<file path="src/rtl/int2float_pipe.sv">
// Two-stage pipelined integer to minifloat encoder with valid/ready streaming.
// S1 takes magnitude and leading-one index; S2 normalises, rounds, saturates.
module int2float_pipe #(
    parameter int unsigned IN_W   = 11,
    parameter int unsigned MANT_W = 4,
    parameter int unsigned EXP_W  = 3,
    parameter int unsigned SIGNED = 0,
    parameter int unsigned ROUND  = 0
) (
    input  logic              clk,
    input  logic              rst,
    input  logic              in_valid,
    output logic              in_ready,
    input  logic [IN_W-1:0]   in_data,
    output logic              out_valid,
    input  logic              out_ready,
    output logic              out_sign,
    output logic [EXP_W-1:0]  out_exp,
    output logic [MANT_W-1:0] out_mant,
    output logic              out_zero,
    output logic              out_ovf
);
    localparam int unsigned P_W  = $clog2(IN_W);
    localparam int unsigned XE_W = EXP_W + 1;
    localparam logic [XE_W-1:0] EXP_MAX = XE_W'((1 << EXP_W) - 1);

    if (IN_W < MANT_W + 1 || IN_W > 64 || IN_W - MANT_W > (1 << EXP_W) - 1) begin : g_bad_params
        $error("int2float_pipe: illegal IN_W/MANT_W/EXP_W combination");
    end

    logic            en;
    logic            s1_valid, s1_sign, s1_zero;
    logic [IN_W-1:0] s1_mag;
    logic [P_W-1:0]  s1_msb;

    logic            neg_c;
    logic [IN_W-1:0] mag_c;
    logic [P_W-1:0]  msb_c;

    // Global stall: every stage advances only when the output slot frees up.
    assign en       = ~out_valid | out_ready;
    assign in_ready = en;

    always_comb begin
        neg_c = (SIGNED != 0) && in_data[IN_W-1];
        mag_c = neg_c ? (~in_data + IN_W'(1)) : in_data;
        msb_c = '0;
        for (int i = 0; i < IN_W; i++) begin
            if (mag_c[i]) msb_c = P_W'(i);
        end
    end

    always_ff @(posedge clk) begin
        if (rst) begin
            s1_valid <= 1'b0;
            s1_sign  <= 1'b0;
            s1_zero  <= 1'b0;
            s1_mag   <= '0;
            s1_msb   <= '0;
        end else if (en) begin
            s1_valid <= in_valid;
            if (in_valid) begin
                s1_sign <= neg_c;
                s1_zero <= (mag_c == '0);
                s1_mag  <= mag_c;
                s1_msb  <= msb_c;
            end
        end
    end

    logic [P_W-1:0]    shift_c;
    logic [IN_W-1:0]   rem_c, half_c;
    logic [MANT_W-1:0] mant_c;
    logic [XE_W-1:0]   exp_c;
    logic              up_c, ovf_c;

    // Normalise, round to nearest even and saturate on exponent overflow.
    always_comb begin
        shift_c = '0;
        rem_c   = '0;
        half_c  = '0;
        up_c    = 1'b0;
        mant_c  = '0;
        exp_c   = '0;
        ovf_c   = 1'b0;
        if (s1_msb < P_W'(MANT_W)) begin
            mant_c = s1_mag[MANT_W-1:0];
        end else begin
            shift_c = s1_msb - P_W'(MANT_W);
            mant_c  = MANT_W'(s1_mag >> shift_c);
            rem_c   = s1_mag & ((IN_W'(1) << shift_c) - IN_W'(1));
            exp_c   = XE_W'(shift_c) + XE_W'(1);
            if (shift_c != '0) begin
                half_c = IN_W'(1) << (shift_c - P_W'(1));
            end
            if (ROUND != 0 && shift_c != '0) begin
                up_c = (rem_c > half_c) || (rem_c == half_c && mant_c[0]);
            end
            if (up_c) begin
                mant_c = mant_c + MANT_W'(1);
                if (mant_c == '0) exp_c = exp_c + XE_W'(1);
            end
            if (exp_c > EXP_MAX) begin
                exp_c  = EXP_MAX;
                mant_c = '1;
                ovf_c  = 1'b1;
            end
        end
    end

    // Output registers; an empty slot loads zeros so stale data never leaks.
    always_ff @(posedge clk) begin
        if (rst) begin
            out_valid <= 1'b0;
            out_sign  <= 1'b0;
            out_exp   <= '0;
            out_mant  <= '0;
            out_zero  <= 1'b0;
            out_ovf   <= 1'b0;
        end else if (en) begin
            out_valid <= s1_valid;
            out_sign  <= s1_valid & s1_sign;
            out_exp   <= s1_valid ? exp_c[EXP_W-1:0] : '0;
            out_mant  <= s1_valid ? mant_c : '0;
            out_zero  <= s1_valid & s1_zero;
            out_ovf   <= s1_valid & ovf_c;
        end
    end
endmodule

</file>
<file path="config.mk">
export PLATFORM = asap7
export DESIGN_NAME = int2float_pipe
export DESIGN_NICKNAME = d
export VERILOG_FILES = /design/src/rtl/int2float_pipe.sv
export SDC_FILE = /design/constraint.sdc
export NUM_CORES = 1
export LEC_CHECK = 0
export BUFFER_PORTS_ARGS = -buffer_cell BUFx2_ASAP7_75t_R
export CAP_MARGIN = 0
export CORE_MARGIN = 2
export CORE_UTILIZATION = 50
export CORNER = BC
export CTS_CLUSTER_DIAMETER = 50
export DETAILED_ROUTE_END_ITERATION = 8
export GPL_ROUTABILITY_DRIVEN = 0
export PLACE_DENSITY = 0.75
export SLEW_MARGIN = 10
export SYNTH_ARGS = -nofsm -noshare
export SYNTH_HDL_FRONTEND = slang
export SYNTH_SLANG_ARGS = --single-unit
</file>
<file path="constraint.sdc">
# times in ps, capacitances in fF
create_clock -name clk -period 150 [get_ports clk]
set_clock_uncertainty 10 [all_clocks]
set_input_delay 15 -clock clk [delete_from_list [all_inputs] [get_ports clk]]
set_output_delay 15 -clock clk [all_outputs]
set_load 0.5 [all_outputs]
</file>
[Word-level counts from Yosys, hierarchy flattened]
Index checks and enable logic that the tools add are counted.
Word-level totals
  logic and storage cells: 38
  bits of input ports: 15
  flip-flop bits (word level): 27
Operators by class
  shifts and indexed selects: 1
  muxes and demuxes: 18
  magnitude comparators: 2
  bitwise gates (word level): 4
  add/sub/neg operators: 2
  reduce and logical (&&, ||, !) cells: 2
Operator list (number)
  2-to-1 mux 4 bit: 12
  logical NOT 11 bit: 1
  right shift 11 x 4 -> 4 bit: 1
  2-to-1 mux 3 bit: 3
  adder 4 x 1 -> 4 bit (second input constant): 1
  > comparator 4 x 3 -> 1 bit (second input constant): 1
  < comparator 4 x 3 -> 1 bit (second input constant): 1
  subtractor 4 x 3 -> 4 bit (second input constant): 1
  2-to-1 mux 1 bit: 3
  AND 1 bit: 2
  AND reduction 2 bit: 1
  NOT 1 bit: 1
  bitwise OR 1 bit: 1

[Logic depth before layout (Yosys ltp)]
Gate-level depths: netlist of run 1.
  depth in word-level cells: 10
  depth in mapped cells: 6

[Worst setup path after synthesis of run 1]
No wires, ideal clock.
  path type: register to register
  start: register out_valid
  end: register s1_msb[2]
  setup time: 15.4 ps
  data arrival time: 142.9 ps
  data required time: 124.6 ps
  path slack: -18.3 ps
  cell stages (with the launch flop): 7
  path through: DFFHQNx1 > NOR2x2 > INVx3 > NAND2x2 > OR3x1 > OA22x2 > NOR2x1
On the way
  word-level cells in the longest chain between the ends: 3
RTL lines
  from (decl): line 15  | output logic out_valid,
  from (signal assigned): line 121  | out_valid <= s1_valid;
  NOT 1 bit: line 41  | assign en = ~out_valid | out_ready;
  bitwise OR 1 bit: line 41
  AND reduction 2 bit (no source line)
  to (signal assigned): line 66  | s1_msb <= msb_c;
  to (decl): line 34  | logic [P_W-1:0] s1_msb;
No other way between the ends.
A chain may end at the register's enable or synchronous reset.

[Worst setup path in the final report of run 1]
  start: register s1_msb[0]
  end: register out_mant[2]
On the way
  word-level cells in the longest chain between the ends: 6
  elaborated cells on any way between the ends: 8
RTL lines
  subtractor 4 x 3 -> 4 bit: line 89  | shift_c = s1_msb - P_W'(MANT_W);
  adder 4 x 1 -> 4 bit: line 92  | exp_c = XE_W'(shift_c) + XE_W'(1);
  > comparator 4 x 3 -> 1 bit: line 103  | if (exp_c > EXP_MAX) begin
  2-to-1 mux 4 bit: line 103
  2-to-1 mux 4 bit *: line 86  | if (s1_msb < P_W'(MANT_W)) begin
  2-to-1 mux 4 bit *: line 124  | out_mant <= s1_valid ? mant_c : '0;
  to (signal assigned): line 124
  to (decl): line 19  | output logic [MANT_W-1:0] out_mant,
Mark *: on every way between the ends. The rest lies on a longest branch, timed or not.

==> metrics, run 1 <==
outcome=finished, violations left; failing checks=negative setup slack; I/O Buffers=25; Total GRT Usage=5.35%; mapped cell area=23.9 sq um; Pre-antenna DRT Iters=2; Fillers=249; grt ovf=0; Worst-path clk slew=34 ps; clock latency on the worst-skew pair=38 ps; deepest clock path buffer count=2; dpl cells=294; H-tree levels=1; Final Setup Violations=22; WL M3=252 um; startpoint types=register; DRC Markers=0; Via density=6.15; Pins Over Slew Limit=0; RSZ-0062 raised after global routing=true; antenna-violating nets left=0; post-synthesis cell count=199; vias=1985; M4 Routed Length=43 um; max_cap viols=0; critical path class=reg2reg; Final period util=113%; core area=46.3 sq um; Slew @ Worst Pin=38.9 ps; Initial Util=51.6%; final WL=513 um; Core Rows=25; Fmax achieved=5900 MHz; area delta synth->final=33.8%; Avg WL per Cell=1.59 um; nets=289; Worst path max stage delay=51 ps; ys flop type=DFFHQNx1; CP max FO=6; Yosys reg bits=27; Sink Count=27; vias in the first global route=1878; sequential area share after synthesis=33.0%; slew margin rel.=87.9%; Arr. time, crit path=189 ps; layout cell share with drive strength beyond 1=53.1%; Core Util, Final=69.0%; syn_area_per_cell=0.120 sq um; final hold violations=0; 1st-iter DRT viols=43; Top delay family on crit path=flip-flops; Min-Delay Path Class=in2reg; Power Density=19400 nW/um^2; Detailed Place HPWL=405 um; cts bufs inserted=3; Synth Warn #=1; fraction of registers with async set/reset=0%; min Tclk post-route=169 ps; kind of end point of the critical path=register; Crit-path slowest cell=DFFHQNx1; VDD IR max=5.03 mV; first-pass GRT wire length=858 um; Worst EP required=169 ps; largest net degree at the start of global routing=18; Cell Count, Final, Fillers Out=323; count of cell types in the netlist=35; Final WS setup=-19.4 ps; CTS tree=built; root buffer cell=BUFx2; CP cell instances=BUFx3 -> AND2x2 -> AO21x1 -> AO221x2 -> AND4x1 -> NOR3x1; Die Span Y=10.9 um; Die W=10.9 um; # diodes=0; Bufs and invs on worst path=1; setup TNS=-224 ps; die area=119 sq um; Pleak=22.1 nW; Top Ports=27; M2 wire length=208 um; r2r setup slk=-19 ps; Syn Nets=214
==> worst reg2reg max path, delay by kind of cell, from the launching register on <==
| kind | cells | stage delay (ps) |
|---|---|---|
| AND/OR/NAND/NOR | 3 | 39 |
| AO/OA/AOI/OAI | 2 | 40 |
| flip-flops | 1 | 51 |
| buffers and inverters | 1 | 21 |
==> logic make-up after synthesis <==
family / share of synthesized area (%)
xor+xnor: 0.672
buf+inv: 11.7
simple gates: 21.7
compound gates: 32.8
other cells: 0.183
flops: 33.0
==> path summary, 6_finish.rpt <==
path	to	start	cells past startpoint
hold / removal	s1_mag[8]	in_data[8]	3
hold reg to reg	s1_mag[10]	s1_mag[10]	1
setup reg to reg	out_mant[2]	s1_msb[0]	6
setup / recovery	out_mant[2]	s1_msb[0]	6
==> cell usage after synthesis (2+ instances only) <==
master     n  area, sq um
AND4x1     2        0.204
NOR2x1    11        0.962
INVx2      2        0.117
OAI21x1    2        0.233
AO21x1    20         1.75
AND2x2    10        0.875
NAND2x1   13         1.14
BUFx6f     2        0.292
DFFHQNx1  27         7.87
BUFx2      7        0.510
AOI211x1   3        0.525
OA21x2    12         1.22
AO221x1    3        0.437
INVx1     28         1.22
AND3x1     2        0.175
AOI21x1    2        0.233
OAI22x1    3        0.437
OR3x1      8        0.700
OR2x2      3        0.262
OA211x2   22         2.57
OR4x1      3        0.306
==> power breakdown <==
group / leakage, nW / internal [W] / switching [W]
Clock: 0.174 / 0.0000360 / 0.0000852
Sequential: 4.38 / 0.000286 / 0.0000119
Combinational: 17.5 / 0.000114 / 0.0000847
Total: 22.1 / 0.000437 / 0.000182
==> metrics by stage <==
step	setup WS, ps	power, W	hold slack (ps)	cell area (sq um)
6_report	-19.4	0.000619	0.423	31.9
5_1_grt	-23.2	0.000633	0.154	31.9
4_1_cts	-18.7	0.000614	0.0398	31.6
3_5_place_dp	-20.5	0.000486	28.7	29.1
3_3_place_gp	-18.8	0.000484	28.1	29.1
2_1_floorplan	-16.8	0.000439	11.0	24.0
==> layout by cell type (no fill, tap or decap) <==
master    count
AOI211x1      3
AND2x2        9
OA21x2       12
INVx3         1
BUFx4f        1
OA211x2      22
DFFHQNx1     27
NAND2x1      13
NAND2x2       1
INVx4         1
AND3x1        2
NOR2x1       11
OAI21x1       2
AO32x1        1
INVx1        26
XNOR2x2       1
NOR3x1        1
AND2x4        1
AO221x2       1
NOR2x2        1
TIELOx1       1
AO221x1       3
AO21x2        1
OAI22x1       3
BUFx2        46
OR4x1         3
OR2x2         3
AOI21x1       2
OR5x1         1
INVx2         3
OR3x1         8
BUFx3        25
OA22x2        1
AO21x1       19
AND4x1        2
BUFx6f       15
==> state kept, by name, indices dropped and copies added, names as in the netlist <==
register and count:
s1_mag 11, out_mant 4, s1_msb 4, out_exp 3
out_ovf 1, out_valid 1, out_zero 1, s1_valid 1
s1_zero 1
==> cell type report <==
class / count / area, sq um / area share, %
timing repair buffer: 83 / 7.55 / 23.6
tie: 1 / 0.0437 / 0.137
multi-input combinational: 127 / 13.3 / 41.5
clock buffer: 4 / 0.292 / 0.913
inverter: 31 / 1.47 / 4.61
sequential: 27 / 7.87 / 24.6
tap: 50 / 1.46 / 4.56
==> metal layers <==
layer | track usage (%) | vias to the layer above | share of wire, %
M2 | 11.7 | 1054 | 41
M6 | 0 | 0 | 0
M1 | - | 831 | -
M5 | 1.06 | 0 | 1.8
M4 | 1.79 | 10 | 8.4
M3 | 11.1 | 90 | 49
M7 | 0 | - | 0
==> what timing repair did <==
action,in CTS,in global routing
setup buffers,5,1
hold endpoints to repair,21,1
gates resized for setup,14,8
cloned,0,0
setup endpoints to repair,23,28
pin swaps,8,9
hold buffers,18,1
Note: power is estimated with default switching activity, not from simulation.
==> inputs of run 2 (changes only) <==
Settings changed: BUFFER_PORTS_ARGS -buffer_cell BUFx2_ASAP7_75t_R to -buffer_cell BUFx3_ASAP7_75t_R, PLACE_DENSITY 0.75 to 0.84.
==> metrics, run 2 (synthesized netlist as in run 1, its figures left out) <==
outcome=finished, violations left; failing checks=negative setup slack; DP Area=29.0 sq um; Worst R2R Start=out_valid; Top delay family on crit path=simple AND/OR/NAND/NOR gates; Worst path max stage delay=50 ps; deepest clock path buffer count=2; Final Setup Violations=27; Worst EP required=173 ps; RSZ-0062 raised after global routing=true; Pins Over Slew Limit=0; DRC Markers=0; commonest non-fill, non-tap cell in the layout=BUFx3; H-tree levels=1; DP Worst Slack=-19.0 ps; critical path class=reg2reg; r2r worst-path depth=7; Arr. time, crit path=195 ps; Hold Path Stages=4; Detailed Place HPWL=386 um; vias=1990; startpoint types=register; cts bufs inserted=3; grt ovf=0; Bufs and invs on worst path=2; Top Ports=27; final WL=517 um; VDD IR max=5.21 mV; max_cap viols=0; 1st-iter DRT viols=32; vias in the first global route=1832; CP max FO=5; Fmax achieved=5810 MHz; r2r setup slk=-22 ps; area delta synth->final=35.7%; clock latency on the worst-skew pair=39 ps; Min-Delay Path Class=in2reg; nets=290; Pleak=23.1 nW; Via density=6.14; Avg WL per Cell=1.60 um; die area=119 sq um; # diodes=0; kind of end point of the critical path=register; min Tclk post-route=172 ps; layout cell share with drive strength beyond 1=53.6%; largest net degree at the start of global routing=19; final worst hold slack=0.400 ps; Die Span Y=10.9 um; first-pass GRT wire length=841 um; antenna-violating nets left=0; most frequent cells in the layout=52 x BUFx3, 27 x DFFHQNx1, 26 x INVx1; Core Util, Final=70.0%; Total GRT Usage=5.31%; Final Cell Area=32.4 sq um; slew margin rel.=74.8%; max reg flops=11; biggest regs=s1_mag: 11 flops, out_mant: 4 flops, s1_msb: 4 flops; Reg with most FFs=s1_mag; core area=46.3 sq um; Hold Startpoint=in_valid; hold-critical path endpoint=s1_mag[10]; Initial Util=51.6%; I/O Buffers=25; Crit-path slowest cell=DFFHQNx1; CP cell instances=NOR2x2 -> INVx4 -> BUFx6f -> NAND2x2 -> OR3x1 -> OA22x2 -> NOR2x1; root buffer cell=BUFx2; Die W=10.9 um; dpl cells=289; Power Density=20400 nW/um^2; final hold violations=0; Sink Count=27; Slew @ Worst Pin=80.6 ps; Core Rows=25; Critical Path Source=out_valid; Final WS setup=-22.1 ps; Worst-path clk slew=34 ps; Final period util=115%; CTS tree=built; RR Endpoint=s1_msb[2]; Cell Count, Final, Fillers Out=324; Pre-antenna DRT Iters=4
==> run 2: power breakdown <==
part | leakage (nW) | internal, W | switching [W]
combinational | 18.4 | 0.000117 | 0.0000855
clock | 0.359 | 0.0000731 | 0.0000855
sequential | 4.38 | 0.000286 | 0.0000119
total | 23.1 | 0.000477 | 0.000183
==> run 2: how the worst max path moves through the flow <==
| stage | to | slack (ps) | cells after the start |
|---|---|---|---|
| after floorplan | s1_msb[2] | -17 | 6 |
| after global placement | out_mant[0] | -16 | 6 |
| after detailed placement | out_mant[0] | -19 | 6 |
| after CTS | in_ready | -22 | 5 |
| after global routing | s1_msb[2] | -27 | 7 |
| final | s1_msb[2] | -22 | 7 |
==> run 2: what timing repair did <==
action / 4_1_cts / 5_1_grt
pin swaps: 5 / 4
setup endpoints to repair: 23 / 29
cloned: 2 / 0
resized for setup: 16 / 1
endpoints found under the hold margin: 20 / 0
hold buffers: 21 / 0
setup buffers: 7 / 1
==> run 2: final cells by class <==
cell class	count	area, sq um
clock buffers	4	0.452
fillers	206	13.9
inverters	31	1.49
multi-input cells	127	13.4
flip-flops and latches	27	7.87
well taps	50	1.46
tie cells	1	0.0437
repair buffers	84	7.65
==> run 2: per-stage QoR <==
step / total power, W / TNS, ps
after CTS: 0.000657 / -288
after global routing: 0.000676 / -426
after floorplan: 0.000439 / -257
after global placement: 0.000483 / -181
after detailed placement: 0.000485 / -207
final: 0.000660 / -312
==> run 2: worst register-to-register path, delay by kind of cell (launching register included) <==
kind	cells	stage delay, ps
AND/OR/NAND/NOR	4	60
flip-flops	1	50
buffers and inverters	2	25
AO/OA/AOI/OAI	1	22
==> run 2: per-layer routing <==
metal	wire [um]	vias up	global-route usage, %
M5	9	0	1.47
M7	0	-	0
M2	197	1050	11.2
M4	45	13	1.79
M1	-	833	-
M3	265	94	11.0
M6	0	0	0
==> inputs of run 3 (changes only) <==
Settings changed: ABC_AREA set to 1, CTS_CLUSTER_DIAMETER 50 to 25.
==> metrics, run 3 <==
M4 Routed Length=46 um; hold-critical path endpoint=s1_mag[0]; CP max FO=8; largest net degree at the start of global routing=16; root buffer cell=BUFx2; top cell type by total area after synthesis=DFFHQNx1; biggest regs=s1_mag: 11 flops, out_mant: 4 flops, s1_msb: 4 flops; outcome=finished, violations left; most frequent cell after synthesis=INVx1; slew margin rel.=75.1%; layout cell share with drive strength beyond 1=48.7%; Pleak=21.0 nW; die area=119 sq um; max_cap viols=0; Synth Warn #=1; nets=287; antenna-violating nets left=0; Yosys reg bits=27; Syn Nets=216; Top Ports=27; Post-synth top cells=31 x INVx1, 27 x DFFHQNx1, 21 x OA21x2; DRC Markers=0; commonest non-fill, non-tap cell in the layout=BUFx3; post-synthesis cell count=201; CTS tree=built; DP Area=29.2 sq um; top cells by area, synth=DFFHQNx1 33%, OA21x2 8.9%, AOI21x1 8.3%; critical path class=reg2reg; vias=1883; fraction of registers with async set/reset=0%; r2r worst-path depth=7; Final Cell Area=31.8 sq um; area delta synth->final=32.6%; Slew @ Worst Pin=79.7 ps; kind of end point of the critical path=register; Die W=10.9 um; syn_area_per_cell=0.119 sq um; first-pass GRT wire length=852 um; Power Density=19400 nW/um^2; Fmax achieved=6210 MHz; # diodes=0; VDD IR max=5.01 mV; Pins Over Slew Limit=0; Sink Count=27; Total GRT Usage=5.33%; startpoint types=register; Final Setup Violations=22; mapped cell area=24.0 sq um; I/O Buffers=25; share of the synthesized area in the top cell type=32.9%; most frequent cells in the layout=50 x BUFx3, 28 x INVx1, 27 x DFFHQNx1; final WL=514 um; Arr. time, crit path=180 ps; Power, Total=0.000616 W; Pre-antenna DRT Iters=4; Die Span Y=10.9 um; WL M3=260 um; deepest clock path buffer count=2; Detailed Place HPWL=402 um; Min-Delay Path Class=in2reg; count of cell types in the netlist=28; setup TNS=-126 ps; M2 wire length=195 um; Worst R2R Start=s1_msb[0]; Avg WL per Cell=1.60 um; cts bufs inserted=3; min Tclk post-route=161 ps; final hold violations=0; Reg with most FFs=s1_mag; clock latency on the worst-skew pair=38 ps; Core Rows=25; Hold Startpoint=in_data[0]; 1st-iter DRT viols=18; Initial Util=51.7%; RR Endpoint=out_mant[2]; Via density=5.87; failing checks=negative setup slack; final worst hold slack=2.21 ps; Worst-path clk slew=33 ps; Final period util=107%; core area=46.3 sq um; ys flop type=DFFHQNx1; Hold Path Stages=4; r2r setup slk=-11 ps; vias in the first global route=1804; DP Worst Slack=-12.1 ps; max reg flops=11; Final WS setup=-11.0 ps; Worst EP required=169 ps; grt ovf=0; RSZ-0062 raised after global routing=true; H-tree levels=1; sequential area share after synthesis=32.9%
[run 3: cell count changes in the layout (fill, tap and decap cells not counted), sizes merged, moves of 3 or more]
cell,change
AO221,-4
AOI21,+15
BUF,-7
INV,+4
NAND2,+6
NOR2,+4
OA21,+9
OA211,-18
OAI21,+9
OAI22,-3
OR2,-3
OR3,-8
[run 3: cell families (layout without fill, tap and decap cells)]
kind of cell / after synthesis / count (layout) / share of synthesized area [%]
buf+inv: 46 / 116 / 11.6
other cells: 1 / 1 / 0.183
simple gates: 50 / 50 / 20.4
compound gates: 77 / 77 / 34.9
flops: 27 / 27 / 32.9
[run 3: routing by layer]
metal	vias to the layer above	GRT usage (%)	share of wire (%)
M5	0	1.29	2.3
M7	-	0	0
M3	73	11.0	51
M2	1003	11.1	38
M4	17	2.41	8.9
M6	0	0	0
M1	790	-	-
[run 3: worst max-delay path by stage]
stage                     startpoint  slack, ps  cells past startpoint           to
final                      s1_msb[0]        -11                      7  out_mant[2]
after global placement     s1_msb[0]        -10                      6      out_ovf
after detailed placement   s1_msb[0]        -12                      6      out_ovf
after global routing       out_valid        -16                      8    s1_msb[3]
after floorplan            out_valid        -13                      7   out_exp[0]
after CTS                  out_valid        -11                      8  out_mant[0]
[run 3: power by group]
group          internal (W)  switching, W  total, W
logic              0.000101     0.0000999  0.000200
registers          0.000287     0.0000114  0.000298
clock network     0.0000360     0.0000812  0.000117
[run 3: critical path, stage by stage (launching register included)]
cell and delay [ps]:
DFFHQNx1 48, BUFx6f 21, BUFx3 15, AND3x1 11
AO21x1 17, NAND2x1 10, NAND3x1 10, AOI21x1 9
[run 3: through the flow]
step           instances  utilization, %
2_1_floorplan        201               -
3_3_place_gp         293            63.2
3_5_place_dp         293            63.2
4_1_cts              317            67.8
5_1_grt              321            68.6
6_report             321            68.6
[run 3: timing repair]
item	4_1_cts	5_1_grt
pin swaps	5	5
hold buffers	17	3
setup endpoints to repair	22	25
resized for setup	9	1
endpoints found under the hold margin	17	3
gates cloned	1	0
setup buffers	2	1
[run 3: cell type report]
cell class,count,area (sq um)
fillers,236,14.5
well taps,50,1.46
repair buffers,77,6.85
tie cells,1,0.0437
flip-flops and latches,27,7.87
clock buffers,4,0.292
multi-input cells,127,13.5
inverters,35,1.71
